===== src/rtl/int_divider_core.sv =====
// Sequential restoring integer divider: one quotient bit per clock, divide-by-zero flag, state exposed on cs.
// Define SIGNED_DIV_EN to add the sgn port and two's-complement (truncating) division.
module int_divider_core #(
  parameter int WIDTH = 8
) (
  input  logic             clk,
  input  logic             rst,
  input  logic             go,
  input  logic [WIDTH-1:0] dividend,
  input  logic [WIDTH-1:0] divisor,
`ifdef SIGNED_DIV_EN
  input  logic             sgn,
`endif
  output logic             busy,
  output logic             done,
  output logic             error,
  output logic [WIDTH-1:0] quotient,
  output logic [WIDTH-1:0] remainder,
  output logic [1:0]       cs
);

  localparam int CNT_W = $clog2(WIDTH);

  typedef enum logic [1:0] {
    IDLE = 2'd0,
    CALC = 2'd1,
    FIN  = 2'd2
  } state_t;

  state_t           state, state_next;
  logic             accept, div_zero, qbit;
  logic [WIDTH-1:0] x_q, y_q, r_q;
  logic [WIDTH-1:0] x_nxt, r_nxt;
  logic [WIDTH-1:0] dvd_mag, dvs_mag, q_fin, r_fin;
  logic [WIDTH:0]   t, diff;
  logic [CNT_W-1:0] count_q;

  assign accept   = go && (state != CALC);
  assign div_zero = (divisor == '0);
  assign cs       = state;

  // R < Y always holds, so T - Y stays below 2^WIDTH when T >= Y; bit WIDTH is the borrow
  assign t     = {r_q, x_q[WIDTH-1]};
  assign diff  = t - {1'b0, y_q};
  assign qbit  = ~diff[WIDTH];
  assign r_nxt = qbit ? diff[WIDTH-1:0] : t[WIDTH-1:0];
  assign x_nxt = {x_q[WIDTH-2:0], qbit};

`ifdef SIGNED_DIV_EN
  logic dvd_neg, dvs_neg, q_neg_q, r_neg_q;

  function automatic logic [WIDTH-1:0] neg_if(input logic [WIDTH-1:0] v, input logic neg);
    return neg ? -v : v;
  endfunction

  assign dvd_neg = sgn && ($signed(dividend) < 0);
  assign dvs_neg = sgn && ($signed(divisor) < 0);
  assign dvd_mag = neg_if(dividend, dvd_neg);
  assign dvs_mag = neg_if(divisor, dvs_neg);
  assign q_fin   = neg_if(x_nxt, q_neg_q);
  assign r_fin   = neg_if(r_nxt, r_neg_q);

  always_ff @(posedge clk or posedge rst) begin
    if (rst) begin
      q_neg_q <= 1'b0;
      r_neg_q <= 1'b0;
    end else if (accept && !div_zero) begin
      q_neg_q <= dvd_neg ^ dvs_neg;
      r_neg_q <= dvd_neg;
    end
  end
`else
  assign dvd_mag = dividend;
  assign dvs_mag = divisor;
  assign q_fin   = x_nxt;
  assign r_fin   = r_nxt;
`endif

  always_comb begin
    state_next = state;
    unique case (state)
      IDLE: if (go) state_next = div_zero ? FIN : CALC;
      CALC: if (count_q == '0) state_next = FIN;
      FIN: begin
        if (go) state_next = div_zero ? FIN : CALC;
        else    state_next = IDLE;
      end
      default: state_next = IDLE;
    endcase
  end

  always_ff @(posedge clk or posedge rst) begin
    if (rst) begin
      state <= IDLE;
      busy  <= 1'b0;
      done  <= 1'b0;
    end else begin
      state <= state_next;
      busy  <= (state_next == CALC);
      done  <= (state_next == FIN);
    end
  end

  // Operand latch, iteration and result capture on the final CALC edge
  always_ff @(posedge clk or posedge rst) begin
    if (rst) begin
      x_q       <= '0;
      y_q       <= '0;
      r_q       <= '0;
      count_q   <= '0;
      error     <= 1'b0;
      quotient  <= '0;
      remainder <= '0;
    end else if (accept) begin
      if (div_zero) begin
        error     <= 1'b1;
        quotient  <= '1;
        remainder <= dividend;
      end else begin
        x_q     <= dvd_mag;
        y_q     <= dvs_mag;
        r_q     <= '0;
        count_q <= CNT_W'(WIDTH - 1);
        error   <= 1'b0;
      end
    end else if (state == CALC) begin
      x_q <= x_nxt;
      r_q <= r_nxt;
      if (count_q == '0) begin
        quotient  <= q_fin;
        remainder <= r_fin;
      end else begin
        count_q <= count_q - CNT_W'(1);
      end
    end
  end

endmodule

===== config.mk =====
export PLATFORM = ihp-sg13g2
export DESIGN_NAME = int_divider_core
export DESIGN_NICKNAME = d
export VERILOG_FILES = /design/src/rtl/int_divider_core.sv
export SDC_FILE = /design/constraint.sdc
export NUM_CORES = 1
export LEC_CHECK = 0
export BUFFER_PORTS_ARGS = -buffer_cell sg13g2_buf_2
export CORE_MARGIN = 20
export CORE_UTILIZATION = 60
export CTS_BUF_LIST = sg13g2_buf_2 sg13g2_buf_4 sg13g2_buf_8
export DETAILED_ROUTE_END_ITERATION = 7
export HOLD_SLACK_MARGIN = 0.03
export PLACE_DENSITY = 0.86
export SYNTH_ARGS = -nofsm -noshare
export SYNTH_HDL_FRONTEND = slang
export SYNTH_SLANG_ARGS = --single-unit
export TNS_END_PERCENT = 1

===== constraint.sdc =====
create_clock -name clk -period 4.65 [get_ports clk]
set_input_delay 0.93 -clock clk [delete_from_list [all_inputs] [get_ports clk]]
set_output_delay 0.93 -clock clk [all_outputs]
set_load 0.01 [all_outputs]

==> metrics.md, run 1 <==
| Metric | Value |
|---|---|
| Overall die height | `124 um` |
| Arrival time at the worst endpoint | `2.10 ns` |
| Worst path cell trace | `buf_2 -> nor4_1 -> nand2_1 -> a21oi_1 -> buf_1 -> buf_1 -> nor2_1 -> a21oi_1` |
| GRT Overall Usage | `0.0675` |
| Overall via count from detail_route | `1890` |
| Peak supply drop | `3150 uV` |
| Worst-case hold slack | `0.320 ns` |
| Fraction of final layout cells sized beyond drive strength 1 | `0.157` |
| Type of the most critical hold path | `reg2reg` |
| Full die area | `0.0155 sq mm` |
| Final number of hold-violating endpoints | `0` |
| Residual DRC count | `0` |
| Die X | `124 um` |
| Number of buffers created by CTS | `9` |
| Setup crit end kind | `flip-flop` |
| Int Pwr | `0.00113 W` |
| Worst Max-Slew Pin Slew | `0.384 ns` |
| Total Negative Setup Slacks | `0 ns` |
| Gate Count Post-Synth | `261` |
| CTS root buffer | `sg13g2_buf_4` |
| Max-fanout violation count | `0` |
| Outcome | `completed` |
| Cell family with most CP delay | `simple AND/OR/NAND/NOR gates` |
| Resized cells post-CTS | `0` |
| Remaining number of nets flagged by the antenna check after routing | `0` |
| Final Total Pwr | `0.00162 W` |
| Post-CTS Repair Setup Buffers | `0` |
| Synthesis-stage register bit count | `46` |
| Pin count of the biggest net entering global routing | `9` |
| Total length of routed wires | `7.22 mm` |
| RSZ-0062 raised after global routing | `no` |
| Clock sink total | `46` |
| Number of vias per cell after detailed routing | `5.92` |
| Top post-synthesis cells by area | `sg13g2_dfrbpq_1 (53%), sg13g2_o21ai_1 (7.7%), sg13g2_nor2_1 (4.6%)` |
| Largest fanout on the critical path | `8` |
| # hold bufs at CTS | `0` |
| # nets final | `338` |
| Routability cong. | `0.516` |
| Period utilisation layout | `0.431` |
| Total of buffers placed on input and output ports | `39` |
| Switching power total | `0.000491 W` |
| Synthesized cell area | `0.00427 sq mm` |
| Minimum clock period | `2.01 ns` |
| First-pass iteration count of the detailed router | `4` |
| Biggest area consumer among synthesized cells | `sg13g2_dfrbpq_1` |
| Initial core utilization | `0.640` |
| Number of antenna violations at the first check in global routing | `0` |
| Clk pin slew, worst setup/hold paths | `0.04 ns` |
| Average wire length per cell after detail routing | `22.6 um` |
| Hold path depth | `1` |
| Filler cell count | `309` |
| Tap cells | `0` |
| Count of buffering cells on the critical path with inverters included | `3` |
| Class of the most critical setup path | `in2reg` |
| Mean cell area of the mapped netlist | `16.4 sq um` |
| Critical Path Start Type | `input pin` |
| CTS tree | `done` |
| Normalized max-slew margin | `0.847` |
| Core area | `0.00667 sq mm` |
| Final setup viols | `0` |
| First-pass GRT wire length | `11.9 mm` |
| Area Overhead vs Synth | `13.0%` |
| Grt total ovfl | `0` |
| Std-Cell Rows | `21` |
| Proportion of power drawn by flip-flops and latches | `0.536` |
| Total number of cells along the worst setup path | `8` |
| Netlist cell types | `24` |
| Number of warnings reported in the yosys synthesis log | `1` |
| Leakage power summed over all cells | `143 nW` |
| WP data required | `4.75 ns` |
| Depth of the most critical reg-to-reg path | `9` |
| Switching share of total power | `0.302` |
| HPWL reported at the end of detailed placement | `5.76 mm` |
| # diodes | `0` |
| Proportion of synthesized chip area in sequential cells | `0.528` |
| Delay of the slowest critical-path stage | `0.22 ns` |
| Via count of the first global-routing pass | `1925` |
| Achievable Freq | `499 MHz` |
| Power density relative to cell area | `337 mW/mm^2` |
| Post-synth net total | `280` |
| Drt initial violations | `72` |
| CTS H-tree depth | `3` |
| Combinational Power Share | `0.368` |
| Worst-case clock skew | `0.00884 ns` |
| Slowest library cell on the worst path | `sg13g2_a21oi_1` |
| Power share of the clock group | `0.096` |
| Worst-Skew Late Latency | `0.23 ns` |
| Total I/O pin count | `40` |
| Clock Path Buffers | `2` |
| Final-report max-slew violation count | `0` |
| Maximum capacitance violations | `0` |
| Area share of the leading cell type in the synthesized netlist | `0.528` |
-- sequential cells by signal (all words and copies together) (netlist names), 3 cells and up --
signal     cells
quotient       8
r_q            8
remainder      8
x_q            8
y_q            8
count_q        3
-- routing by layer --
metal,GRT usage,vias up,wire length (um)
Metal5,0,-,0
Metal4,0,0,161
Metal3,0.109,37,3230
Metal2,0.169,810,3830
Metal1,-,1043,-
-- worst register-to-register path: stages, from the launching register on --
cell,delay (ns)
sg13g2_dfrbpq_1,0.21
sg13g2_nand2b_1,0.11
sg13g2_a221oi_1,0.34
sg13g2_o21ai_1,0.17
sg13g2_a22oi_1,0.12
sg13g2_xnor2_1,0.13
sg13g2_buf_1,0.19
sg13g2_a21o_1,0.12
sg13g2_xor2_1,0.11
sg13g2_a221oi_1,0.18
-- placed cells by master (no fill, tap or decap), types with 9 or more instances in the layout --
cell type	netlist	layout
sg13g2_a22oi_1	12	12
sg13g2_xnor2_1	11	11
sg13g2_inv_1	15	17
sg13g2_dfrbpq_1	46	46
sg13g2_nor2_1	27	27
sg13g2_nand2_1	22	22
sg13g2_o21ai_1	36	36
sg13g2_buf_4	0	9
sg13g2_a21oi_1	18	18
sg13g2_buf_2	0	39
sg13g2_nor2b_1	9	9
sg13g2_nand2b_1	15	15
sg13g2_buf_1	12	20
-- per-stage QoR --
step,instance area (sq um),cells,worst slack (ns),utilization
after floorplan,4270,261,2.71,-
after global placement,4680,308,2.42,0.702
after detailed placement,4680,308,2.41,0.702
after CTS,4820,319,2.65,0.723
after global routing,4820,319,2.55,0.723
final,4820,319,2.64,0.723
-- cell families (layout without fill, tap and decap cells) --
logic type / count (synthesis) / count (layout) / share of synthesized area
compound gates: 72 / 72 / 0.164
mux: 9 / 9 / 0.0387
flops: 46 / 46 / 0.528
buf+inv: 27 / 85 / 0.0395
xor+xnor: 14 / 14 / 0.0476
simple gates: 93 / 93 / 0.182
-- final timing paths --
| kind | start | to | slack [ns] |
|---|---|---|---|
| max | divisor[4] | x_q[2] | 2.64 |
| min | error | error | 0.32 |
| max reg2reg | y_q[1] | remainder[7] | 2.82 |
| min reg2reg | error | error | 0.32 |
| max in group asynchronous | rst | quotient[0] | 3.04 |
| min in group asynchronous | rst | x_q[3] | 1.00 |
-- cell usage after synthesis --
cell,number
sg13g2_a21o_1,4
sg13g2_a21oi_1,18
sg13g2_a221oi_1,2
sg13g2_a22oi_1,12
sg13g2_and2_1,3
sg13g2_and3_1,1
sg13g2_and4_1,1
sg13g2_buf_1,12
sg13g2_dfrbpq_1,46
sg13g2_inv_1,15
sg13g2_mux2_1,8
sg13g2_mux2_2,1
sg13g2_nand2_1,22
sg13g2_nand2b_1,15
sg13g2_nand3_1,2
sg13g2_nand4_1,2
sg13g2_nor2_1,27
sg13g2_nor2b_1,9
sg13g2_nor2b_2,1
sg13g2_nor3_1,6
sg13g2_nor4_1,4
sg13g2_o21ai_1,36
sg13g2_xnor2_1,11
sg13g2_xor2_1,3
-- cell type report --
| cell class | count | area (sq um) | share of cell area |
|---|---|---|---|
| inverter | 15 | 81.6 | 0.0169 |
| sequential | 46 | 2250 | 0.467 |
| clock inverter | 2 | 10.9 | 0.00226 |
| multi-input combinational | 188 | 1850 | 0.383 |
| timing repair buffer | 59 | 499 | 0.103 |
| clock buffer | 9 | 131 | 0.0271 |
-- power by group through the flow --
stage	registers (W)	logic [W]	clock network, W
after floorplan	0.000868	0.000427	0
after global placement	0.000874	0.000584	0
after detailed placement	0.000879	0.000598	0
after CTS	0.000871	0.000603	0.000160
after global routing	0.000886	0.000675	0.000174
final	0.000869	0.000597	0.000156
No activity file was read; power rests on OpenSTA's default activity.
==> inputs of run 2 (changes only) <==
CORE_UTILIZATION = 52   (was 60)
PLACE_DENSITY = 0.79   (was 0.86)
clock period = 1.7 ns   (was 4.65 ns; I/O delays follow)
==> metrics.md, run 2 (synthesized netlist as in run 1, its figures left out) <==
| Metric | Value |
|---|---|
| Outcome | `completed` |
| Std-Cell Rows | `23 (+9.5%)` |
| Number of vias per cell after detailed routing | `6.06 (+2.4%)` |
| Overall die height | `131 um (+5.0%)` |
| Worst Max-Slew Pin Slew | `0.274 ns (-0.110 ns)` |
| Residual DRC count | `0 (unchanged)` |
| Number of antenna violations at the first check in global routing | `0 (unchanged)` |
| Instance area after placement | `0.00479 sq mm (+2.2%)` |
| Drt initial violations | `121 (+68%)` |
| Arrival time at the worst endpoint | `1.57 ns (-0.53 ns)` |
| Via count of the first global-routing pass | `2061 (+7.1%)` |
| WL Metal4 | `114 um (-29%)` |
| Routability cong. | `0.526 (+2.0%)` |
| Worst-case setup slack after placement | `0.195 ns (-2.22 ns)` |
| CTS H-tree depth | `3 (unchanged)` |
| Class of the most critical setup path | `reg2reg` |
| Resized cells post-CTS | `0 (unchanged)` |
| Commonest non-fill, non-tap cell in the layout | `sg13g2_dfrbpq_1` |
| HPWL reported at the end of detailed placement | `6.17 mm (+7.2%)` |
| Setup crit end kind | `flip-flop` |
| Final standard cell area without fillers | `0.00493 sq mm (+2.2%)` |
| Final setup viols | `0 (unchanged)` |
| Type of the most critical hold path | `in2reg` |
| Pin count of the biggest net entering global routing | `9 (unchanged)` |
| # diodes | `0 (unchanged)` |
| Clk pin slew, worst setup/hold paths | `0.04 ns (about the same)` |
| Final number of hold-violating endpoints | `0 (unchanged)` |
| Minimum clock period | `1.49 ns` |
| Worst-case clock skew | `0.00520 ns (-0.00364 ns)` |
| Number of cells in the design after placement | `317 (+2.9%)` |
| Power density relative to cell area | `914 mW/mm^2 (+170%)` |
| Startpoint of the lowest-slack register-to-register path | `y_q[0]` |
| Wire length on Metal3 | `3.38 mm (+4.8%)` |
| Period utilisation layout | `0.874` |
| First-pass GRT wire length | `12.8 mm (+7.5%)` |
| Total of buffers placed on input and output ports | `39 (unchanged)` |
| End point of the worst hold path | `y_q[2]` |
| End-of-flow core utilization | `0.628 (-0.0951)` |
| Number of buffers created by CTS | `9 (unchanged)` |
| Maximum capacitance violations | `0 (unchanged)` |
| Remaining number of nets flagged by the antenna check after routing | `0 (unchanged)` |
| Area Overhead vs Synth | `15.4%` |
| Full die area | `0.0171 sq mm (+10%)` |
| Hold Path Origin | `divisor[2]` |
| Normalized max-slew margin | `0.891 (+0.0437)` |
| Hold path depth | `2 (+1)` |
| Setup ws final | `0.214 ns (-2.43 ns)` |
| Post-CTS Repair Setup Buffers | `0 (unchanged)` |
| GRT Overall Usage | `0.0664 (-0.00113)` |
| First-pass iteration count of the detailed router | `4 (unchanged)` |
| Depth of the most critical reg-to-reg path | `8 (-1)` |
| Max-fanout violation count | `0 (unchanged)` |
| Clock Path Buffers | `2 (unchanged)` |
| Leakage power summed over all cells | `211 nW (+47%)` |
| Critical Path Start Type | `flip-flop` |
| Final-report max-slew violation count | `0 (unchanged)` |
| Grt total ovfl | `0 (unchanged)` |
| Peak supply drop | `13300 uV (+320%)` |
| Tap cells | `0 (unchanged)` |
| Average wire length per cell after detail routing | `24.0 um (+6.1%)` |
| Total I/O pin count | `40 (unchanged)` |
| RSZ-0062 raised after global routing | `no` |
| Number of cells in the finished layout apart from fillers | `328 (+2.8%)` |
| Total Negative Setup Slacks | `0 ns (unchanged)` |
| Worst-Skew Late Latency | `0.23 ns (about the same)` |
| Die X | `131 um (+5.0%)` |
| # hold bufs at CTS | `0 (unchanged)` |
| Commonest cells after routing, fill and taps aside | `sg13g2_dfrbpq_1 (46), sg13g2_buf_2 (43), sg13g2_o21ai_1 (36), sg13g2_nor2_1 (27), sg13g2_buf_1 (23)` |
| Overall via count from detail_route | `1989 (+5.2%)` |
| Fraction of final layout cells sized beyond drive strength 1 | `0.171 (+0.0140)` |
| Largest fanout on the critical path | `3 (-5)` |
| Clock sink total | `46 (unchanged)` |
| CTS root buffer | `sg13g2_buf_4` |
| Reg2reg end | `remainder[7]` |
| CTS tree | `done` |
| # nets final | `347 (+2.7%)` |
| Achievable Freq | `673 MHz` |
| Initial core utilization | `0.544 (-0.0961)` |
| R2r setup slk | `0.21 ns (-2.61 ns)` |
| Core area | `0.00785 sq mm (+18%)` |
| WP data required | `1.78 ns (-2.97 ns)` |
| Total length of routed wires | `7.88 mm (+9.1%)` |
| Routed length on Metal2 | `4.35 mm (+14%)` |
==> run 2: power breakdown <==
part | total, W | internal [W] | switching (W)
registers | 0.00238 | 0.00215 | 0.000238
clock network | 0.000427 | 0.000198 | 0.000229
logic | 0.00169 | 0.000782 | 0.000909
total | 0.00450 | 0.00313 | 0.00138
==> run 2: how the worst max path moves through the flow <==
stage	startpoint	endpoint	slack, ns	depth (start not counted)
after detailed placement	divisor[4]	x_q[2]	0.19	8
after floorplan	y_q[1]	remainder[7]	0.20	8
final	y_q[0]	remainder[7]	0.21	8
after global routing	y_q[1]	remainder[2]	0.05	9
after CTS	y_q[0]	remainder[7]	0.22	8
after global placement	divisor[4]	x_q[2]	0.22	8
==> run 2: worst max-delay path, cell delays in order, from the launching register on <==
cell	delay [ns]
sg13g2_dfrbpq_1	0.20
sg13g2_nor2b_2	0.13
sg13g2_a221oi_1	0.11
sg13g2_o21ai_1	0.17
sg13g2_nand4_1	0.16
sg13g2_a21o_1	0.15
sg13g2_a21o_1	0.12
sg13g2_xor2_1	0.12
sg13g2_a221oi_1	0.17
==> run 2: per-layer routing <==
layer,global-route usage,share of wire,up-vias
Metal5,0.000833,0.0039,-
Metal3,0.0981,0.43,26
Metal2,0.177,0.55,894
Metal1,-,-,1067
Metal4,0,0.014,2
==> run 2: cell type report <==
cell class	count	area [sq um]
sequential	46	2250
clock buffer	9	131
timing repair buffer	68	604
clock inverter	2	10.9
multi-input combinational	188	1850
fill	399	2920
inverter	15	81.6
==> run 2: metrics by stage <==
stage / total power (W) / hold slack [ns]
2_1_floorplan: 0.00354 / 0.282
3_3_place_gp: 0.00404 / 0.300
3_5_place_dp: 0.00409 / 0.302
4_1_cts: 0.00452 / 0.298
5_1_grt: 0.00480 / 0.285
6_report: 0.00450 / 0.310
==> inputs of run 3 (changes only) <==
CORE_UTILIZATION = 30   (was 52)
PLACE_DENSITY = not set   (was 0.79)
==> metrics.md, run 3 (synthesized netlist as in run 1, its figures left out) <==
| Metric | Value |
|---|---|
| Final standard cell area without fillers | `0.00491 sq mm (-0.44%)` |
| Max-fanout violation count | `0 (unchanged)` |
| Initial core utilization | `0.316 (-0.228)` |
| Wire length on Metal3 | `3.65 mm (+7.9%)` |
| Number of cells in the finished layout apart from fillers | `327 (-0.30%)` |
| Achievable Freq | `655 MHz (-2.7%)` |
| WL Metal4 | `94 um (-18%)` |
| Critical Path Start Type | `flip-flop` |
| Post-CTS Repair Setup Buffers | `0 (unchanged)` |
| Reg2reg end | `r_q[1]` |
| RSZ-0062 raised after global routing | `no` |
| Number of antenna violations at the first check in global routing | `0 (unchanged)` |
| GRT Overall Usage | `0.0454 (-0.0210)` |
| Worst Max-Slew Pin Slew | `0.285 ns (+0.0107 ns)` |
| Overall die height | `159 um (+22%)` |
| End point of the worst hold path | `y_q[7]` |
| Commonest cells after routing, fill and taps aside | `sg13g2_dfrbpq_1 (46), sg13g2_buf_2 (44), sg13g2_o21ai_1 (36), sg13g2_nor2_1 (27)` |
| R2r setup slk | `0.17 ns (-0.04 ns)` |
| Clock Path Buffers | `2 (unchanged)` |
| Instance area after placement | `0.00476 sq mm (-0.46%)` |
| # nets final | `346 (-0.29%)` |
| Largest fanout on the critical path | `8 (+5)` |
| Average wire length per cell after detail routing | `25.5 um (+6.1%)` |
| # hold bufs at CTS | `0 (unchanged)` |
| Total Negative Setup Slacks | `0 ns (unchanged)` |
| First-pass iteration count of the detailed router | `4 (unchanged)` |
| Overall via count from detail_route | `1985 (-0.20%)` |
| Core area | `0.0135 sq mm (+72%)` |
| Number of cells in the design after placement | `316 (-0.32%)` |
| Clock sink total | `46 (unchanged)` |
| Final-report max-slew violation count | `0 (unchanged)` |
| WP data required | `1.81 ns (+0.03 ns)` |
| Drt initial violations | `117 (-3.3%)` |
| Depth of the most critical reg-to-reg path | `9 (+1)` |
| Type of the most critical hold path | `in2reg` |
| Worst-case clock skew | `0.00516 ns (-0.0000401 ns)` |
| Clk pin slew, worst setup/hold paths | `0.05 ns (about the same)` |
| Total I/O pin count | `40 (unchanged)` |
| Residual DRC count | `0 (unchanged)` |
| Minimum clock period | `1.53 ns (+0.0413 ns)` |
| Area Overhead vs Synth | `14.9%` |
| Number of buffers created by CTS | `9 (unchanged)` |
| Resized cells post-CTS | `0 (unchanged)` |
| First-pass GRT wire length | `13.1 mm (+2.2%)` |
| Hold Path Origin | `divisor[7]` |
| Std-Cell Rows | `30 (+30%)` |
| Full die area | `0.0254 sq mm (+49%)` |
| CTS H-tree depth | `3 (unchanged)` |
| Startpoint of the lowest-slack register-to-register path | `r_q[3]` |
| HPWL reported at the end of detailed placement | `6.60 mm (+6.9%)` |
| Power density relative to cell area | `922 mW/mm^2 (+0.89%)` |
| Via count of the first global-routing pass | `2083 (+1.1%)` |
| Remaining number of nets flagged by the antenna check after routing | `0 (unchanged)` |
| Final setup viols | `0 (unchanged)` |
| Hold path depth | `2 (unchanged)` |
| Peak supply drop | `8740 uV (-34%)` |
| Maximum capacitance violations | `0 (unchanged)` |
| Tap cells | `0 (unchanged)` |
| Fraction of final layout cells sized beyond drive strength 1 | `0.171 (+0.000522)` |
| CTS tree | `done` |
| CTS root buffer | `sg13g2_buf_4` |
| Final number of hold-violating endpoints | `0 (unchanged)` |
| Period utilisation layout | `0.898 (+0.0243)` |
| Worst-Skew Late Latency | `0.24 ns (about the same)` |
| Worst-case hold slack | `0.303 ns (-0.00745 ns)` |
| Number of vias per cell after detailed routing | `6.07 (+0.10%)` |
| Setup crit end kind | `flip-flop` |
| Grt total ovfl | `0 (unchanged)` |
| Die X | `159 um (+22%)` |
| Total of buffers placed on input and output ports | `39 (unchanged)` |
| Normalized max-slew margin | `0.886 (-0.00428)` |
| # diodes | `0 (unchanged)` |
| Pin count of the biggest net entering global routing | `9 (unchanged)` |
| Routability cong. | `0.530 (+0.65%)` |
| Routed length on Metal2 | `4.56 mm (+4.7%)` |
| Class of the most critical setup path | `reg2reg` |
| Commonest non-fill, non-tap cell in the layout | `sg13g2_dfrbpq_1` |
| Arrival time at the worst endpoint | `1.63 ns (+0.06 ns)` |
| Leakage power summed over all cells | `555 nW (+160%)` |
| Total length of routed wires | `8.33 mm (+5.8%)` |
| Outcome | `completed` |
[run 3: cell types whose count changed in the layout (fill, tap and decap cells not counted), sizes merged]
cell / change
buf: -1
[run 3: power breakdown]
group	total [W]	switching (W)	internal, W
combinational	0.00170	0.000917	0.000784
sequential	0.00238	0.000239	0.00214
clock	0.000438	0.000239	0.000198
total	0.00452	0.00140	0.00313
[run 3: worst max path at each step]
stage	startpoint	end	slack [ns]	cells past startpoint
floorplan	y_q[1]	remainder[7]	0.20	8
global placement	divisor[4]	r_q[1]	0.20	8
detailed placement	divisor[4]	r_q[3]	0.19	8
CTS	r_q[3]	remainder[5]	0.18	9
global route	r_q[3]	r_q[1]	0.02	9
finish	r_q[3]	r_q[1]	0.17	9
[run 3: worst max-delay path: stages (launching register included)]
cell and delay [ns]:
sg13g2_dfrbpq_1 0.25, sg13g2_nor2b_1 0.21, sg13g2_o21ai_1 0.13, sg13g2_and4_1 0.10
sg13g2_a22oi_1 0.10, sg13g2_xnor2_1 0.12, sg13g2_buf_2 0.16, sg13g2_nor2_1 0.07
sg13g2_xnor2_1 0.15, sg13g2_o21ai_1 0.11
[run 3: routing by layer]
metal	global-route usage	vias up	part of all wire
Metal1	-	1062	-
Metal2	0.116	896	0.55
Metal3	0.0704	25	0.44
Metal4	0.000178	2	0.011
Metal5	0.000689	-	0.0041
[run 3: final cells by class]
type	instances	area [sq um]
clock buffers	9	131
clock inverters	2	10.9
fillers	886	8590
inverters	15	81.6
multi-input cells	188	1850
flip-flops and latches	46	2250
repair buffers	67	582
[run 3: through the flow]
step / power, W / setup slack, ns / utilization
6_report: 0.00452 / 0.173 / 0.363
5_1_grt: 0.00483 / 0.0213 / 0.363
4_1_cts: 0.00456 / 0.182 / 0.363
3_5_place_dp: 0.00412 / 0.189 / 0.353
3_3_place_gp: 0.00408 / 0.201 / 0.353
2_1_floorplan: 0.00354 / 0.199 / -
